### config.mk
export PLATFORM = ihp-sg13g2
export DESIGN_NAME = dds_sweep_ctrl_flat
export DESIGN_NICKNAME = d
export VERILOG_FILES = /design/src/rtl/dds_sweep_ctrl_if.sv /design/src/rtl/dds_sweep_ctrl.sv /design/src/flat_wrapper.sv
export SDC_FILE = /design/constraint.sdc
export NUM_CORES = 1
export LEC_CHECK = 0
export BUFFER_PORTS_ARGS = -buffer_cell sg13g2_buf_1
export CORE_MARGIN = 20
export CORE_UTILIZATION = 40
export DETAILED_ROUTE_END_ITERATION = 7
export GPL_TIMING_DRIVEN = 0
export PLACE_DENSITY = 0.63
export SYNTH_ARGS = -nofsm -noshare
export SYNTH_HDL_FRONTEND = slang
export SYNTH_SLANG_ARGS = --single-unit
### constraint.sdc
create_clock -name clk -period 2.5 [get_ports clk]
set_input_delay 0.25 -clock clk [delete_from_list [all_inputs] [get_ports clk]]
set_output_delay 0.25 -clock clk [all_outputs]
set_load 0.005 [all_outputs]
### src/rtl/dds_sweep_ctrl_if.sv
`default_nettype none
// +----------------------------------------------------------------------+
// | Module  : dds_sweep_ctrl_if                                          |
// | Brief   : Control/config and DDS-drive bundle for dds_sweep_ctrl.    |
// | Revision: 1.0                                                        |
// +----------------------------------------------------------------------+
interface dds_sweep_ctrl_if #(
    parameter int M  = 32,
    parameter int NW = 12,
    parameter int DW = 16
);
    logic          ic_start;
    logic          ic_abort;
    logic          ic_loop;
    logic          ic_zc_align;
    logic [M-1:0]  id_f_start;
    logic [M-1:0]  id_f_step;
    logic [NW-1:0] id_n_steps;
    logic [DW-1:0] id_dwell;
    logic          ic_zero_crossing;
    logic [M-1:0]  od_p_ac;
    logic          oc_rst_ac;
    logic          oc_en_ac;
    logic          oc_val_data;
    logic          oc_busy;
    logic          oc_done;
    logic          oc_zc_timeout;
    logic [NW-1:0] od_step_idx;

    modport master (
        output ic_start, ic_abort, ic_loop, ic_zc_align, id_f_start, id_f_step,
               id_n_steps, id_dwell, ic_zero_crossing,
        input  od_p_ac, oc_rst_ac, oc_en_ac, oc_val_data, oc_busy, oc_done,
               oc_zc_timeout, od_step_idx
    );

    modport slave (
        input  ic_start, ic_abort, ic_loop, ic_zc_align, id_f_start, id_f_step,
               id_n_steps, id_dwell, ic_zero_crossing,
        output od_p_ac, oc_rst_ac, oc_en_ac, oc_val_data, oc_busy, oc_done,
               oc_zc_timeout, od_step_idx
    );
endinterface
`default_nettype wire

### src/rtl/dds_sweep_ctrl.sv
`default_nettype none
// +----------------------------------------------------------------------+
// | Module  : dds_sweep_ctrl                                             |
// | Brief   : Stepped-frequency sweep sequencer driving a DDS core.      |
// | Revision: 1.0                                                        |
// +----------------------------------------------------------------------+
module dds_sweep_ctrl #(
    parameter int M  = 32,
    parameter int NW = 12,
    parameter int DW = 16
) (
    input  wire logic        clk,
    input  wire logic        ic_rst_n,
    dds_sweep_ctrl_if.slave  bus
);
    typedef logic [2:0] state_t;
    localparam state_t c_ST_IDLE    = 3'd0;
    localparam state_t c_ST_CLEAR   = 3'd1;
    localparam state_t c_ST_RUN     = 3'd2;
    localparam state_t c_ST_WAIT_ZC = 3'd3;
    localparam state_t c_ST_DONE    = 3'd4;

    state_t        r_state, w_state;
    logic [M-1:0]  r_p_ac, w_p_ac;
    logic [NW-1:0] r_idx, w_idx;
    logic [DW-1:0] r_cnt, w_cnt;
    logic          w_zc_to;

    logic [M-1:0]  r_f_start, r_f_step;
    logic [NW-1:0] r_n_steps;
    logic [DW-1:0] r_dwell_m1;
    logic          r_loop, r_zc_align;
    logic          w_accept;
    logic [DW-1:0] w_dwell_in_m1;

    logic          r_rst_ac, r_en_ac, r_busy, r_done, r_zc_to;

    // A programmed dwell of 0 behaves like 1, so D-1 saturates at 0
    assign w_dwell_in_m1 = (bus.id_dwell == '0) ? '0 : bus.id_dwell - 1'b1;

    always_comb begin
        w_state  = r_state;
        w_p_ac   = r_p_ac;
        w_idx    = r_idx;
        w_cnt    = r_cnt;
        w_zc_to  = 1'b0;
        w_accept = 1'b0;
        case (r_state)
            c_ST_IDLE: begin
                if (bus.ic_start) begin
                    w_accept = 1'b1;
                    w_state  = c_ST_CLEAR;
                end
            end
            c_ST_CLEAR: begin
                w_p_ac  = r_f_start;
                w_idx   = '0;
                w_cnt   = r_dwell_m1;
                w_state = c_ST_RUN;
            end
            c_ST_RUN: begin
                if (r_cnt != '0) begin
                    w_cnt = r_cnt - 1'b1;
                end else if (r_idx == r_n_steps) begin
                    w_state = r_loop ? c_ST_CLEAR : c_ST_DONE;
                end else if (r_zc_align) begin
                    w_cnt   = r_dwell_m1;
                    w_state = c_ST_WAIT_ZC;
                end else begin
                    w_p_ac = r_p_ac + r_f_step;
                    w_idx  = r_idx + 1'b1;
                    w_cnt  = r_dwell_m1;
                end
            end
            c_ST_WAIT_ZC: begin
                // A crossing coinciding with expiry wins: step without a timeout pulse
                if (bus.ic_zero_crossing || (r_cnt == '0)) begin
                    w_p_ac  = r_p_ac + r_f_step;
                    w_idx   = r_idx + 1'b1;
                    w_cnt   = r_dwell_m1;
                    w_zc_to = ~bus.ic_zero_crossing;
                    w_state = c_ST_RUN;
                end else begin
                    w_cnt = r_cnt - 1'b1;
                end
            end
            c_ST_DONE: begin
                w_state = c_ST_IDLE;
            end
            default: begin
                w_state = c_ST_IDLE;
            end
        endcase

        if (bus.ic_abort) begin
            w_state  = c_ST_IDLE;
            w_zc_to  = 1'b0;
            w_accept = 1'b0;
        end
        if (w_state == c_ST_IDLE) begin
            w_p_ac = '0;
            w_idx  = '0;
        end
        if (w_state == c_ST_CLEAR) begin
            w_idx = '0;
        end
    end

    always_ff @(posedge clk or negedge ic_rst_n) begin
        if (!ic_rst_n) begin
            r_state  <= c_ST_IDLE;
            r_p_ac   <= '0;
            r_idx    <= '0;
            r_cnt    <= '0;
            r_rst_ac <= 1'b1;
            r_en_ac  <= 1'b0;
            r_busy   <= 1'b0;
            r_done   <= 1'b0;
            r_zc_to  <= 1'b0;
        end else begin
            r_state  <= w_state;
            r_p_ac   <= w_p_ac;
            r_idx    <= w_idx;
            r_cnt    <= w_cnt;
            r_rst_ac <= (w_state == c_ST_IDLE) || (w_state == c_ST_CLEAR);
            r_en_ac  <= (w_state == c_ST_RUN) || (w_state == c_ST_WAIT_ZC);
            r_busy   <= (w_state == c_ST_CLEAR) || (w_state == c_ST_RUN) ||
                        (w_state == c_ST_WAIT_ZC);
            r_done   <= (w_state == c_ST_DONE);
            r_zc_to  <= w_zc_to;
        end
    end

    always_ff @(posedge clk or negedge ic_rst_n) begin
        if (!ic_rst_n) begin
            r_f_start  <= '0;
            r_f_step   <= '0;
            r_n_steps  <= '0;
            r_dwell_m1 <= '0;
            r_loop     <= 1'b0;
            r_zc_align <= 1'b0;
        end else if (w_accept) begin
            r_f_start  <= bus.id_f_start;
            r_f_step   <= bus.id_f_step;
            r_n_steps  <= bus.id_n_steps;
            r_dwell_m1 <= w_dwell_in_m1;
            r_loop     <= bus.ic_loop;
            r_zc_align <= bus.ic_zc_align;
        end
    end

    assign bus.od_p_ac       = r_p_ac;
    assign bus.oc_rst_ac     = r_rst_ac;
    assign bus.oc_en_ac      = r_en_ac;
    assign bus.oc_val_data   = r_en_ac;
    assign bus.oc_busy       = r_busy;
    assign bus.oc_done       = r_done;
    assign bus.oc_zc_timeout = r_zc_to;
    assign bus.od_step_idx   = r_idx;
endmodule
`default_nettype wire

### src/flat_wrapper.sv
// flat-port wrapper written by rule: the top's interface ports become plain ports
module dds_sweep_ctrl_flat 
#(
    parameter int M  = 32,
    parameter int NW = 12,
    parameter int DW = 16
)
  (clk, ic_rst_n, bus_ic_start, bus_ic_abort, bus_ic_loop, bus_ic_zc_align, bus_id_f_start, bus_id_f_step, bus_id_n_steps, bus_id_dwell, bus_ic_zero_crossing, bus_od_p_ac, bus_oc_rst_ac, bus_oc_en_ac, bus_oc_val_data, bus_oc_busy, bus_oc_done, bus_oc_zc_timeout, bus_od_step_idx);
  dds_sweep_ctrl_if #(.M(M), .NW(NW), .DW(DW)) bus_i ();
  input  wire logic clk;
  input  wire logic ic_rst_n;
  input wire logic [$bits(bus_i.ic_start)-1:0] bus_ic_start;
  input wire logic [$bits(bus_i.ic_abort)-1:0] bus_ic_abort;
  input wire logic [$bits(bus_i.ic_loop)-1:0] bus_ic_loop;
  input wire logic [$bits(bus_i.ic_zc_align)-1:0] bus_ic_zc_align;
  input wire logic [$bits(bus_i.id_f_start)-1:0] bus_id_f_start;
  input wire logic [$bits(bus_i.id_f_step)-1:0] bus_id_f_step;
  input wire logic [$bits(bus_i.id_n_steps)-1:0] bus_id_n_steps;
  input wire logic [$bits(bus_i.id_dwell)-1:0] bus_id_dwell;
  input wire logic [$bits(bus_i.ic_zero_crossing)-1:0] bus_ic_zero_crossing;
  output wire logic [$bits(bus_i.od_p_ac)-1:0] bus_od_p_ac;
  output wire logic [$bits(bus_i.oc_rst_ac)-1:0] bus_oc_rst_ac;
  output wire logic [$bits(bus_i.oc_en_ac)-1:0] bus_oc_en_ac;
  output wire logic [$bits(bus_i.oc_val_data)-1:0] bus_oc_val_data;
  output wire logic [$bits(bus_i.oc_busy)-1:0] bus_oc_busy;
  output wire logic [$bits(bus_i.oc_done)-1:0] bus_oc_done;
  output wire logic [$bits(bus_i.oc_zc_timeout)-1:0] bus_oc_zc_timeout;
  output wire logic [$bits(bus_i.od_step_idx)-1:0] bus_od_step_idx;
  assign bus_i.ic_start = bus_ic_start;
  assign bus_i.ic_abort = bus_ic_abort;
  assign bus_i.ic_loop = bus_ic_loop;
  assign bus_i.ic_zc_align = bus_ic_zc_align;
  assign bus_i.id_f_start = bus_id_f_start;
  assign bus_i.id_f_step = bus_id_f_step;
  assign bus_i.id_n_steps = bus_id_n_steps;
  assign bus_i.id_dwell = bus_id_dwell;
  assign bus_i.ic_zero_crossing = bus_ic_zero_crossing;
  assign bus_od_p_ac = bus_i.od_p_ac;
  assign bus_oc_rst_ac = bus_i.oc_rst_ac;
  assign bus_oc_en_ac = bus_i.oc_en_ac;
  assign bus_oc_val_data = bus_i.oc_val_data;
  assign bus_oc_busy = bus_i.oc_busy;
  assign bus_oc_done = bus_i.oc_done;
  assign bus_oc_zc_timeout = bus_i.oc_zc_timeout;
  assign bus_od_step_idx = bus_i.od_step_idx;
  dds_sweep_ctrl #(.M(M), .NW(NW), .DW(DW)) u_core (.clk(clk), .ic_rst_n(ic_rst_n), .bus(bus_i));
endmodule
==> results by group, run 1 <==
Timing
  • Final setup vio count: 0
  • Setup ws final: 0.154 ns
  • Highest clock rate: ~430 MHz
  • Slew HR: 85.2%
  • Hold_ws: 0.0666 ns
  • Final Hold Viols: 0
  • Final clock skew: 0.00801 ns
  • Minimum clock period: 2.35 ns
  • Worst-Margin Slew: 0.371 ns
  • Pins over their slew limit: 0
  • Max-fanout violation count: 1
  • Period utilisation layout: 93.8%

Hold path
  • Min-Delay Endpoint: u_core.r_f_start[9]
  • Hold Crit Start: bus_id_f_start[9]
  • Hold path depth: 2
  • Hold crit path type: primary input to register

Final layout
  • Final #Nets: 1322
  • Layout cell share with drive strength beyond 1: 9.01%
  • Ant. Diodes: 0
  • Layout fillers: 2299
  • Final core occ: 49.2%
  • Synth-to-Final Area Change: 19.5%

Die
  • Die area: 58500 um2
  • Core area: between 30000 and 40000 um2
  • FP Rows: 52
  • Die Ht: 242 um
  • Initial Util: between 40% and 50%
  • I/O pins: 149
  • Die X: 242 um
  • TAP cells: 0

GRT
  • GRT overflow: 0
  • Initial antenna violation count: 0
  • GRT Resource Usage Total: around 8.3%
  • Vias in the first global route: 7818
  • First-pass GRT wire length: 55400 um
  • Largest net degree at the start of global routing: 17

Detailed routing
  • DR vias: around 7600
  • Pre-antenna DRT Iters: 4
  • DR iter-0 viols: around 380
  • Via-to-Cell Ratio: 6.19
  • Routed len/inst: 30.4 um
  • # DRC: 0
  • DRT antenna net count: 0
  • Total Wirelength: about 37000 um

Pwr
  • Internal: just over 7 mW
  • Net Sw Power: between 2 and 2.5 mW
  • Reg power frac: 50.5%
  • Cell Pwr Density: between 400 and 500 nW/um2
  • Net Sw Frac: between 20 and 25%
  • Combinational Power Share: 19.1%
  • Total Power Consumption: 9.11 mW
  • Leakage Power: 1380 nW
  • Worst VDD drop: 8.46 mV
  • Clock network fraction of design power: 30.4%

CTS
  • CTS tree: done
  • TritonCTS Buffers: 49
  • CTS sink cnt: 160
  • H-tree depth: 5
  • CTS Buffer Depth: 3
  • Hold buffer count at cts: 0
  • Clk pin slew, worst setup/hold paths: roughly 0.03 ns
  • Clock Latency Late Sink: between 0.3 and 0.4 ns
  • Root buffer cell: buf_8

Synthesis
  • Synth area leaders: dfrbpq_1 (48%), mux2_1 (9.7%), xnor2_1 (5.6%)
  • Yosys reg bits: 160
  • Mapped Nets: ~1100
  • Avg Inst Size Synth: 17.1 um2
  • Synth cell types: 35
  • Register area share after synthesis: 48.1%
  • Warnings from Yosys: 1
  • Synth Cell Area: 16300 um2
  • Post-synth top area cell: dfrbpq_1
  • Synth top area share: 48.1%
  • Syn Inst Count: around 960

Place
  • Routability cong.: 0.533
  • HPWL Detailed: 28600 um
  • Port buffer count: 148
  • Post-Place Setup Slack: -0.583 ns

Setup path
  • Worst setup EP type: register
  • Critical Path RT: between 2 and 3 ns
  • R2R cell count: 17
  • Reg2Reg Setup Slack: 0.15 ns
  • Critical path class: register to register
  • Worst reg2reg path endpoint: u_core.bus.od_p_ac[29]
  • Slowest cell on the critical path: mux2_1
  • Critical path startpoint: u_core.r_cnt[0]
  • CP arrival: roughly 2.6 ns
  • Critical Path Fanout Max: 8
  • Worst r2r src: u_core.r_cnt[0]
  • CP Launch Type: register
  • Cells along the critical path: buf_8, or3_1, buf_4, nor4_2, and4_1, buf_2, and2_1, a221oi_1, a21oi_2, nor2_2, buf_8, nor2_2, buf_8, buf_1, buf_2, buf_2, mux2_1
  • Largest stage delay, worst path: 0.19 ns

Run status
  • Status: finished, violations left
  • Violations in the final reports: max-fanout violations

Run
  • Max Cap Viol: 0
power groups by stage:
stage          sequential [mW]  clock, mW  combinational [mW]
2_1_floorplan             4.52          0                1.29
3_3_place_gp              4.67          0                1.63
3_5_place_dp              4.63          0                1.70
4_1_cts                   4.60       2.79                1.72
5_1_grt                   4.66       2.91                1.93
6_report                  4.60       2.77                1.74
area by class of cell:
cell class / instances / area, um2 / area share (%)
Buffer: 75 / 684 / 3.51
Clock buffer: 49 / 1500 / 7.72
Inverter: 46 / 252 / 1.29
Multi-Input combinational cell: 672 / 7550 / 38.8
Sequential cell: 160 / 7840 / 40.2
Timing Repair Buffer: 219 / 1660 / 8.51
critical path: cells and delay by family, from the launching register on:
family	cells	cell delay (ns)
flops	1	0.18
compound gates	2	0.22
mux	1	0.19
buf+inv	8	0.98
simple gates	6	0.69
routing by layer:
metal | vias up | track usage (%) | wire length, um
Metal5 | - | 0 | 0
Metal3 | 143 | 14.1 | 17600
Metal2 | 3464 | 19.6 | 18400
Metal4 | 0 | 0.284 | 1130
Metal1 | 3954 | - | -
through the flow:
stage           TNS (ns)  instance area (um2)  cells
6_report               0                19500   1221
5_1_grt        -0.000476                19500   1221
4_1_cts                0                19400   1218
3_5_place_dp      -35.30                17800   1163
3_3_place_gp     -291.36                17400   1104
2_1_floorplan          0                16300    956
synthesized netlist by cell type, drive strengths merged:
cell / instances
nor3: 47
nand2: 55
xnor2: 63
a21oi: 70
dfrbpq: 160
nand2b: 10
nand4: 7
nand3b: 7
nor2: 70
mux2: 87
o21ai: 90
a22oi: 26
or3: 3
or2: 14
inv: 46
and2: 16
nor2b: 10
a221oi: 10
buf: 78
nor4: 6
xor2: 20
and3: 7
a21o: 32
or4: 2
nand3: 18
and4: 2
cells in the final DEF (no fill, tap or decap), types with 7 or more instances in the layout:
cell type,synthesis,final
buf_4,6,11
a21o_1,32,32
mux2_1,87,87
nor2b_1,10,10
nand2b_1,9,9
or2_1,14,14
nor3_1,43,41
o21ai_1,90,90
dfrbpq_1,160,159
xor2_1,20,20
inv_1,45,45
a22oi_1,26,26
buf_1,52,252
xnor2_1,63,63
buf_2,16,26
nand3_1,18,18
nand4_1,7,7
buf_8,4,38
nand3b_1,7,7
a21oi_1,68,68
nand2_1,55,54
buf_16,0,16
and2_1,16,16
and3_1,7,7
nor2_1,67,67
a221oi_1,10,10
what timing repair did:
action	CTS	global route
pin swaps	3	5
gates resized for setup	9	17
setup buffers	7	5
endpoints found under the setup margin	125	92
how the worst max path moves through the flow:
stage,endpoint,slack (ns),cells after the start
floorplan,u_core.r_f_step[22],0.44,16
global placement,u_core.r_f_start[23],-1.87,1
detailed placement,u_core.r_dwell_m1[11],-0.58,17
CTS,u_core.r_dwell_m1[13],0.008,20
global route,u_core.bus.od_step_idx[9],-0.0005,18
finish,u_core.bus.od_p_ac[29],0.15,17
registers in the layout, indices dropped and copies added (netlist names), 2 cells and up:
signal and cells:
u_core.r_n_steps 12, u_core.r_dwell_m1 16, u_core.r_f_start 32, u_core.bus.od_step_idx 12
u_core.r_cnt 16, u_core.bus.od_p_ac 32, u_core.r_state 2, u_core.r_f_step 32
logic make-up (layout without fill, tap and decap cells):
logic type / Yosys count / in the layout / synth area share (%)
AND/OR/NAND/NOR: 274 / 274 / 14.9
buffers and inverters: 124 / 389 / 5.86
multiplexers: 87 / 87 / 9.68
AO/OA/AOI/OAI: 228 / 228 / 14.1
XOR/XNOR: 83 / 83 / 7.39
flip-flops: 160 / 160 / 48.1
Note: power is estimated with default switching activity, not from simulation.
==> run 2: changes to the inputs <==
--- a/config.mk
+++ b/config.mk
@@ -6,11 +6,13 @@
 export NUM_CORES = 1
 export LEC_CHECK = 0
 export BUFFER_PORTS_ARGS = -buffer_cell sg13g2_buf_1
+export CORE_ASPECT_RATIO = 1.5
 export CORE_MARGIN = 20
 export CORE_UTILIZATION = 40
 export DETAILED_ROUTE_END_ITERATION = 7
 export GPL_TIMING_DRIVEN = 0
 export PLACE_DENSITY = 0.63
+export REMOVE_ABC_BUFFERS = 1
 export SYNTH_ARGS = -nofsm -noshare
 export SYNTH_HDL_FRONTEND = slang
 export SYNTH_SLANG_ARGS = --single-unit
==> run 2 against run 1 <==
Against the previous run:
- the run still ends with max-fanout violations unresolved
- final cell count is 2.5% lower
- non-clock buffer count is 31 lower
- global-route usage is 0.33 points lower
- die area is 0.57% higher
- sequential share of layout area is 0.68 points higher
- setup slack better by 0.026 ns
- core utilization is 0.95 points lower
- count of clock-buffer cells in the layout stayed put
- via count is 2.2% lower
- clock skew is 0.0035 ns lower
- final area is 1.4% lower
- worst hold slack worse by 0.0025 ns
- critical path type unchanged
==> results by group, run 2 (synthesis gave the netlist of run 1 again) <==
Setup path
  • Critical path class: register to register
  • CP Launch Type: register
  • CP arrival: 2.56 ns (-0.04 ns)
  • Worst reg2reg path endpoint: u_core.bus.od_p_ac[31]
  • Reg2Reg Setup Slack: 0.18 ns (+0.03 ns)
  • Largest stage delay, worst path: 0.22 ns (+0.03 ns)
  • Worst setup EP type: register
  • Cells along the critical path: or3_1, nor4_2, buf_1, nand4_1, buf_1, nor3_1, nor2_2, buf_8, nor2_2, buf_8, buf_4, nor3_2, buf_2, and3_1, o21ai_1, nand3b_1
  • R2R cell count: 16 (-1)
  • Slowest cell on the critical path: nor4_2
  • Critical path startpoint: u_core.r_cnt[2]
  • Worst r2r src: u_core.r_cnt[2]
  • Critical Path RT: 2.74 ns (about the same)
  • Critical Path Fanout Max: 8 (unchanged)

GRT
  • GRT overflow: 0 (unchanged)
  • GRT Resource Usage Total: 8.00% (-0.33 points)
  • Vias in the first global route: 7629 (-2.4%)
  • Largest net degree at the start of global routing: 17 (unchanged)
  • Initial antenna violation count: 0 (unchanged)
  • First-pass GRT wire length: 53600 um (-3.1%)

Run status
  • Violations in the final reports: max-fanout violations
  • Status: finished, violations left

Place
  • Dpl cell area: 17300 um2 (-2.8%)
  • HPWL Detailed: 27100 um (-5.3%)
  • Port buffer count: 148 (unchanged)
  • Routability cong.: 0.521 (-2.3%)

CTS
  • Root buffer cell: buf_8
  • CTS Buffer Depth: 3 (unchanged)
  • Clock Latency Late Sink: 0.37 ns (about the same)
  • CTS sink cnt: 160 (unchanged)
  • TritonCTS Buffers: 49 (unchanged)
  • H-tree depth: 5 (unchanged)
  • CTS tree: done
  • Clk pin slew, worst setup/hold paths: 0.03 ns (about the same)

Final layout
  • Multi-input logic area: 7540 um2 (-0.19%)
  • Layout cell share with drive strength beyond 1: 8.74% (-0.27 points)
  • Design Area, Final: 19200 um2 (-1.4%)
  • Final core occ: 48.2% (-0.95 points)
  • Synth-to-Final Area Change: 17.8%
  • FF/Latch Area: 7860 um2 (+0.23%)
  • Final #Nets: 1291 (-2.3%)
  • Commonest non-fill, non-tap cells in the layout: buf_1 (238), dfrbpq_1 (149), o21ai_1 (90)
  • Layout fillers: 2333 (+1.5%)
  • Most common cell after layout, fill and taps aside: buf_1
  • Ant. Diodes: 0 (unchanged)

Timing
  • Worst-Margin Slew: 0.383 ns (+0.0121 ns)
  • Setup TNS: 0 ns (unchanged)
  • Max-fanout violation count: 1 (unchanged)
  • Final Hold Viols: 0 (unchanged)
  • Minimum clock period: 2.32 ns (-0.0261 ns)
  • Final clock skew: 0.00455 ns (-0.00346 ns)
  • Unrepaired setup endpoints after global routing: no
  • Slew HR: 84.7% (-0.48 points)
  • Period utilisation layout: 92.8% (-1.0 points)
  • Highest clock rate: 431 MHz (+1.1%)
  • Pins over their slew limit: 0 (unchanged)
  • Final setup vio count: 0 (unchanged)

Die
  • FP Rows: 64 (+23%)
  • Die Ht: 287 um (+19%)
  • Core area: 39800 um2 (+0.51%)
  • Initial Util: 40.9% (-0.21 points)
  • I/O pins: 149 (unchanged)
  • Die X: 205 um (-15%)
  • TAP cells: 0 (unchanged)
  • Die area: 58900 um2 (+0.57%)

Pwr
  • Leakage Power: 1400 nW (+1.8%)
  • Cell Pwr Density: 468 nW/um2 (+0.25%)
  • Worst VDD drop: 8.73 mV (+3.3%)

Hold path
  • Min-Delay Endpoint: u_core.r_n_steps[1]
  • Hold crit path type: primary input to register
  • Hold Crit Start: bus_id_n_steps[1]
  • Hold path depth: 2 (unchanged)

Detailed routing
  • DR vias: 7397 (-2.2%)
  • DRT antenna net count: 0 (unchanged)
  • WL Metal2: 19400 um (+5.4%)
  • Pre-antenna DRT Iters: 4 (unchanged)
  • Metal3 wire length: 14800 um (-16%)
  • Via-to-Cell Ratio: 6.22 (+0.38%)
  • Total Wirelength: 35400 um (-4.7%)
  • Routed len/inst: 29.7 um (-2.2%)
  • DR iter-0 viols: 422 (+12%)
  • WL Metal4: 1140 um (+0.97%)
  • # DRC: 0 (unchanged)

Run
  • Max Cap Viol: 0 (unchanged)
[run 2: cell types whose count changed in the layout (fill, tap and decap cells not counted), sizes merged]
cell | before | now
buf | 343 | 312
[run 2: repair_timing]
| item | in CTS | in global routing |
|---|---|---|
| setup buffers | 11 | 19 |
| pin swaps | 8 | 14 |
| endpoints found under the setup margin | 138 | 84 |
| hold buffers | 0 | 0 |
| gates cloned | 0 | 0 |
| gates resized for setup | 37 | 19 |
[run 2: cell type report]
| class | instances | area share (%) |
|---|---|---|
| multi-input cells | 672 | 39.2 |
| flip-flops and latches | 160 | 40.9 |
| repair buffers | 263 | 10.7 |
| clock buffers | 49 | 7.83 |
| inverters | 46 | 1.31 |
[run 2: worst max path at each step]
| stage | endpoint | slack (ns) |
|---|---|---|
| global placement | u_core.r_dwell_m1[2] | -2.80 |
| finish | u_core.bus.od_p_ac[31] | 0.18 |
| floorplan | u_core.r_dwell_m1[0] | -1.14 |
| global route | u_core.bus.od_p_ac[31] | 0.0009 |
| detailed placement | u_core.r_f_step[28] | -1.18 |
| CTS | u_core.r_dwell_m1[0] | 0.0006 |
[run 2: power by group]
part	switching, mW	internal [mW]	total [mW]
Combinational	0.749	0.812	1.56
Clock	0.868	1.90	2.77
Sequential	0.377	4.30	4.67
[run 2: per-stage QoR]
stage	hold slack [ns]	power, mW	cells	setup WS (ns)
after floorplan	0.263	5.77	878	-1.14
after global placement	0.274	6.25	1026	-2.80
after detailed placement	0.277	6.21	1114	-1.18
after CTS	0.0152	9.03	1172	0.000595
after global routing	0.0220	9.39	1190	0.000931
final	0.0641	9.00	1190	0.180
[run 2: layer usage]
| metal | track usage [%] | part of all wire, % | vias to the layer above |
|---|---|---|---|
| Metal5 | 0 | 0 | - |
| Metal3 | 12.0 | 42 | 157 |
| Metal1 | - | - | 3902 |
| Metal4 | 0.302 | 3.2 | 0 |
| Metal2 | 20.8 | 55 | 3338 |
[run 2: critical path: cells and delay by family (launching register included)]
kind,cells,cell delay [ns]
and+or+nand+nor,9,1.17
buffers and inverters,6,0.73
DFF,1,0.20
AOI/OAI and AO/OA,1,0.09
